`src/rtl/axi_r_return_router.sv`:
```
// -----------------------------------------------------------------------------
// axi_r_return_router
//
// Response-side half of the shared AXI read path. Every accepted AR request
// pushes the index of the winning master into an in-order FIFO. R beats from
// the shared slave port are routed to the master at the FIFO head, one burst
// at a time. The head is popped when RLAST is handshaken.
//
// Parameters:
//   MASTER_NUM  number of masters (matches the AR arbiter request width)
//   DATA_WIDTH  RDATA width
//   DEPTH       maximum outstanding bursts (power of two, >= 2)
//
// Ports:
//   ACLK, ARESET     clock, asynchronous active-high reset
//   ar_gnt, ar_fire  AR grant vector and slave-side AR handshake (push)
//   ar_stall         FIFO full; the interconnect gates slave ARVALID with it
//   s_r*             slave-side R channel (s_rready is an output)
//   m_r*             master-side R channel; data/resp/last are broadcast,
//                    m_rvalid / m_rready are per master
//   outstanding      number of bursts currently recorded in the FIFO
//   err              sticky protocol-error flag (only with R_ROUTER_ERR_EN)
//
// Configuration macro: R_ROUTER_ERR_EN adds the err output and its logic.
// -----------------------------------------------------------------------------
module axi_r_return_router #(
  parameter int MASTER_NUM = 2,
  parameter int DATA_WIDTH = 32,
  parameter int DEPTH      = 4
) (
  input  logic                         ACLK,
  input  logic                         ARESET,
  input  logic [MASTER_NUM-1:0]        ar_gnt,
  input  logic                         ar_fire,
  output logic                         ar_stall,
  input  logic [DATA_WIDTH-1:0]        s_rdata,
  input  logic [1:0]                   s_rresp,
  input  logic                         s_rlast,
  input  logic                         s_rvalid,
  output logic                         s_rready,
  output logic [DATA_WIDTH-1:0]        m_rdata,
  output logic [1:0]                   m_rresp,
  output logic                         m_rlast,
  output logic [MASTER_NUM-1:0]        m_rvalid,
  input  logic [MASTER_NUM-1:0]        m_rready,
  output logic [$clog2(DEPTH+1)-1:0]   outstanding
`ifdef R_ROUTER_ERR_EN
  ,
  output logic                         err
`endif
);

  localparam int PTR_W = $clog2(DEPTH);
  localparam int CNT_W = $clog2(DEPTH + 1);
  localparam int IDX_W = (MASTER_NUM > 1) ? $clog2(MASTER_NUM) : 1;
  localparam logic [CNT_W-1:0] FULL_CNT = CNT_W'(DEPTH);

  logic [IDX_W-1:0] fifo_q [DEPTH];
  logic [IDX_W-1:0] fifo_d [DEPTH];
  logic [PTR_W-1:0] wr_ptr_q, wr_ptr_d;
  logic [PTR_W-1:0] rd_ptr_q, rd_ptr_d;
  logic [CNT_W-1:0] cnt_q, cnt_d;

  logic             empty;
  logic             full;
  logic             push;
  logic             pop;
  logic [IDX_W-1:0] push_idx;
  logic [IDX_W-1:0] head_idx;

  assign empty    = (cnt_q == '0);
  assign full     = (cnt_q == FULL_CNT);
  assign head_idx = fifo_q[rd_ptr_q];

  // Highest set grant bit wins, mirroring the fixed-priority arbiter.
  // NOTE: every signal assigned in an always_comb gets a default first, so no
  // path leaves it unassigned and no latch is inferred.
  always_comb begin
    push_idx = '0;
    for (int i = 0; i < MASTER_NUM; i++) begin
      if (ar_gnt[i]) push_idx = IDX_W'(i);
    end
  end

  // A push while full is dropped; there is no same-cycle pop bypass.
  assign push = ar_fire & (|ar_gnt) & ~full;

  // Routing: only the head master sees RVALID, and only its RREADY matters.
  // Comparing against each index keeps out-of-range head values harmless.
  always_comb begin
    m_rvalid = '0;
    s_rready = 1'b0;
    for (int i = 0; i < MASTER_NUM; i++) begin
      if (head_idx == IDX_W'(i)) begin
        m_rvalid[i] = s_rvalid & ~empty;
        s_rready    = m_rready[i] & ~empty;
      end
    end
  end

  assign pop = s_rvalid & s_rready & s_rlast;

  assign m_rdata = s_rdata;
  assign m_rresp = s_rresp;
  assign m_rlast = s_rlast;

  assign ar_stall    = full;
  assign outstanding = cnt_q;

  // Next-state for pointers, count and FIFO storage.
  always_comb begin
    wr_ptr_d = wr_ptr_q;
    rd_ptr_d = rd_ptr_q;
    cnt_d    = cnt_q;
    fifo_d   = fifo_q;
    if (push) begin
      fifo_d[wr_ptr_q] = push_idx;
      wr_ptr_d         = wr_ptr_q + PTR_W'(1);
    end
    if (pop) begin
      rd_ptr_d = rd_ptr_q + PTR_W'(1);
    end
    case ({push, pop})
      2'b10:   cnt_d = cnt_q + CNT_W'(1);
      2'b01:   cnt_d = cnt_q - CNT_W'(1);
      default: cnt_d = cnt_q;
    endcase
  end

  // NOTE: sequential state uses non-blocking assignments so every flop samples
  // its _d value from before the edge, independent of statement order.
  always_ff @(posedge ACLK or posedge ARESET) begin
    if (ARESET) begin
      wr_ptr_q <= '0;
      rd_ptr_q <= '0;
      cnt_q    <= '0;
    end else begin
      wr_ptr_q <= wr_ptr_d;
      rd_ptr_q <= rd_ptr_d;
      cnt_q    <= cnt_d;
    end
  end

  // NOTE: the storage array is deliberately not reset; an entry is only read
  // when the count says it was written, so clearing it would buy nothing.
  always_ff @(posedge ACLK) begin
    fifo_q <= fifo_d;
  end

`ifdef R_ROUTER_ERR_EN
  logic err_q, err_d;
  logic gnt_onehot;

  assign gnt_onehot = (ar_gnt != '0) && ((ar_gnt & (ar_gnt - 1'b1)) == '0);

  // Sticky: R beat with nothing outstanding, malformed grant, push into full.
  always_comb begin
    err_d = err_q;
    if ((s_rvalid & empty) | (ar_fire & ~gnt_onehot) | (ar_fire & full)) begin
      err_d = 1'b1;
    end
  end

  always_ff @(posedge ACLK or posedge ARESET) begin
    if (ARESET) err_q <= 1'b0;
    else        err_q <= err_d;
  end

  assign err = err_q;
`endif

endmodule

```
`config.mk`:
```
export PLATFORM = ihp-sg13g2
export DESIGN_NAME = axi_r_return_router
export DESIGN_NICKNAME = d
export VERILOG_FILES = /design/src/rtl/axi_r_return_router.sv
export SDC_FILE = /design/constraint.sdc
export NUM_CORES = 1
export LEC_CHECK = 0
export CELL_PAD_IN_SITES_DETAIL_PLACEMENT = 1
export CELL_PAD_IN_SITES_GLOBAL_PLACEMENT = 1
export CORE_AREA = 18 18 81 84
export CTS_BUF_LIST = sg13g2_buf_2 sg13g2_buf_4 sg13g2_buf_8
export DETAILED_ROUTE_END_ITERATION = 7
export DIE_AREA = 0 0 99 102
export DONT_BUFFER_PORTS = 1
export PLACE_DENSITY = 0.75
export SYNTH_ARGS = -nofsm -noshare
export SYNTH_HDL_FRONTEND = slang
export SYNTH_SLANG_ARGS = --single-unit
```
`constraint.sdc`:
```
create_clock -name ACLK -period 1.35 [get_ports ACLK]
set_input_delay 0.27 -clock ACLK [delete_from_list [all_inputs] [get_ports ACLK]]
set_output_delay 0.27 -clock ACLK [all_outputs]
set_load 0.03 [all_outputs]
```
==> summary.txt <==
Global routing
  • Congestion Overflow GR: 0
  • Overall routing resource usage: 0.0293
  • Largest net degree at the start of global routing: 8
  • Initial antenna violation count: 0
  • Number of global-route vias before repair: between 400 and 500
  • First-pass GRT wire length: 2.98 mm

Cells and area
  • Antenna cells: 0
  • Layout cell share with drive strength beyond 1: 0.138
  • Finished Layout Cells: 65
  • Nets: 109
  • Final Instance Area: 1150 um^2
  • Fin util: 0.287
  • Fillers: 292
  • Area growth, synth to finish: -12.3%

Synthesis
  • Syn avg cell area: 15.1 um^2
  • Seq cells post-synth: 11
  • Yosys synthesis warning count: 1
  • Area leader, netlist: dfrbpq_1
  • Synthesized instance count: 87
  • Netlist cell types: 26
  • Yosys top cell area share: 0.411
  • Top cells by area, synth: dfrbpq_1 41%, buf_1 19%, mux2_1 6.9%
  • Mapped Area: 1310 um^2
  • Sequential area share after synthesis: 0.411

Setup path
  • Worst setup SP type: flip-flop
  • Reg2reg setup slack: 0.05 ns
  • Setup CP Type: reg -> reg
  • Critical Path RT: 1.40 ns
  • Critical Path Sink Type: flip-flop
  • Crit path max fanout: 5
  • Largest stage delay, worst path: 0.28 ns
  • Critical path cell sequence: mux4_1 -> mux2_2 -> nand3_1 -> and4_1 -> nor4_2
  • WP data arrival: 1.34 ns
  • Critical-path top delay cell: mux4_1

Floorplan
  • Die Span Y: 102 um
  • Well Taps: 0
  • Row count: 17
  • IO Pins: 85
  • Core box area: 4010 um^2
  • Initial Util: 0.327
  • Horiz. Die Dim: 99 um
  • Full die area: 10100 um^2

Pwr
  • Part of the power in combinational logic: 0.357
  • Overall power: 1.37 mW
  • Psw: 0.433 mW
  • Sw Ratio: 0.316
  • PwrDens: 1190 nW/um^2
  • Leak: 177 nW
  • Reg power frac: 0.553
  • P_int: between 0.9 and 1 mW
  • Worst-case vdd ir drop: 0.00634 V
  • Clock network power share: 0.090

Timing
  • Setup TNS: 0 ns
  • Setup Skew: 0.00287 ns
  • Setup Viol. Count Final: 0
  • Hold slack: roughly 0.21 ns
  • Final Hold Violating Endpoints: 0
  • Max-fanout violation count: 0
  • Worst-margin pin slew: 0.291 ns
  • Slew margin rel.: 0.884
  • Minimum clock period: around 1.3 ns
  • Slew Limit Fails: 0
  • Fin crit share: 0.960
  • FMAX: 0.771 GHz
  • Final worst slack: roughly 0.054 ns
  • RSZ-0062 raised after global routing: false

Drt
  • Vias per std cell: 6.86
  • DRT Wirelength: between 1.5 and 2 mm
  • Post-DR wirelength/cell: 30.5 um
  • Pre-antenna DRT Iters: 2
  • # DRC: 0
  • Via count: 446
  • Drt initial violations: 14
  • Antenna Nets Post-Route: 0

Clock network
  • Root Buffer: buf_2
  • Clock transition at path regs: 0.07 ns
  • H-tree Lvls: 1
  • CTS tree: done
  • Worst skew pair latency: 0.18 ns
  • CTS Buffer Depth: 2
  • CTS Buf Count: 3
  • CTS sink cnt: 11

Place
  • DP Area: 1100 um^2
  • Post-DP HPWL: about 1.6 mm
  • PortBufs: 0
  • DP Cell Count: 59
  • Placement Setup Slack: between 0.04 and 0.05 ns
  • Placer Congestion: between 0.4 and 0.5

Min path
  • Min-delay worst type: in -> reg

Job
  • Max Cap Viol: 0

Status
  • Outcome: completed
-- area by class of cell --
type                       count  area (um^2)  share of cell area
clock buffer                   3         27.2              0.0237
tie                            4         29.0              0.0252
timing repair buffer           7         50.8              0.0442
multi-input combinational     37          488               0.424
inverter                       2         10.9             0.00946
clock inverter                 1         5.44             0.00473
sequential                    11          539               0.468
-- critical path, delay by kind of cell (launching register included) --
| family | cells | cell delay, ns |
|---|---|---|
| simple gates | 3 | 0.48 |
| mux | 2 | 0.45 |
| flops | 1 | 0.24 |
-- logic make-up (layout without fill, tap and decap cells) --
logic type	count (synthesis)	count (layout)	synth area share
buf+inv	38	13	0.213
simple gates	20	20	0.155
flops	11	11	0.411
xor+xnor	7	7	0.0775
mux	7	7	0.113
compound gates	3	3	0.0249
other cells	1	4	0.00553
-- metal layers --
metal | wire [um] | vias up | global-route usage
Metal1 | - | 210 | -
Metal2 | 1060 | 224 | 0.0757
Metal3 | 875 | 12 | 0.0427
Metal4 | 43 | 0 | 0.00235
Metal5 | 0 | - | 0
-- placed cells by master (no fill, tap or decap), types with 2 or more instances in the layout --
cell type,n
xor2_1,3
and2_1,2
buf_1,7
inv_1,3
buf_2,3
nor2_1,4
xnor2_1,4
nor3_1,2
dfrbpq_1,11
and2_2,2
tiehi,4
mux2_1,5
nand3_1,2
-- power groups by stage --
stage / Sequential (mW) / Clock, mW / Combinational, mW
4_1_cts: 0.759 / 0.126 / 0.488
6_report: 0.757 / 0.123 / 0.490
2_1_floorplan: 0.802 / 0 / 0.418
5_1_grt: 0.772 / 0.141 / 0.535
3_5_place_dp: 0.769 / 0 / 0.485
3_3_place_gp: 0.769 / 0 / 0.473
-- worst paths after layout --
check	from	endpoint	cells past startpoint
max in group asynchronous	ARESET	outstanding[2]	1
min in group asynchronous	ARESET	wr_ptr_q[1]	1
hold reg to reg	rd_ptr_q[1]	rd_ptr_q[1]	1
setup / recovery	rd_ptr_q[0]	outstanding[2]	5
hold / removal	s_rlast	rd_ptr_q[1]	2
setup reg to reg	rd_ptr_q[0]	outstanding[2]	5
-- cells in the mapped netlist --
master    count
tiehi         1
a21oi_1       1
and2_1        3
mux2_2        1
nor3_1        2
inv_1         2
buf_1        35
buf_4         1
o21ai_1       1
mux2_1        5
xor2_1        3
and4_1        1
nor4_2        1
nor2_1        4
nor4_1        1
xnor2_1       4
nand4_1       1
nand3b_1      1
and2_2        1
a21oi_2       1
nand2_1       1
nor2b_2       1
nor2b_1       1
mux4_1        1
nand3_1       2
dfrbpq_1     11
-- state kept, by name, indices dropped and copies added (netlist names) --
register     flops
outstanding      3
fifo_q           4
wr_ptr_q         2
rd_ptr_q         2
-- timing repair --
| item | 4_1_cts | 5_1_grt |
|---|---|---|
| setup buffers | 0 | 2 |
| endpoints found under the setup margin | 0 | 3 |
| hold buffers | 0 | 0 |
| resized for setup | 0 | 1 |
(Power assumes the default switching activity.)
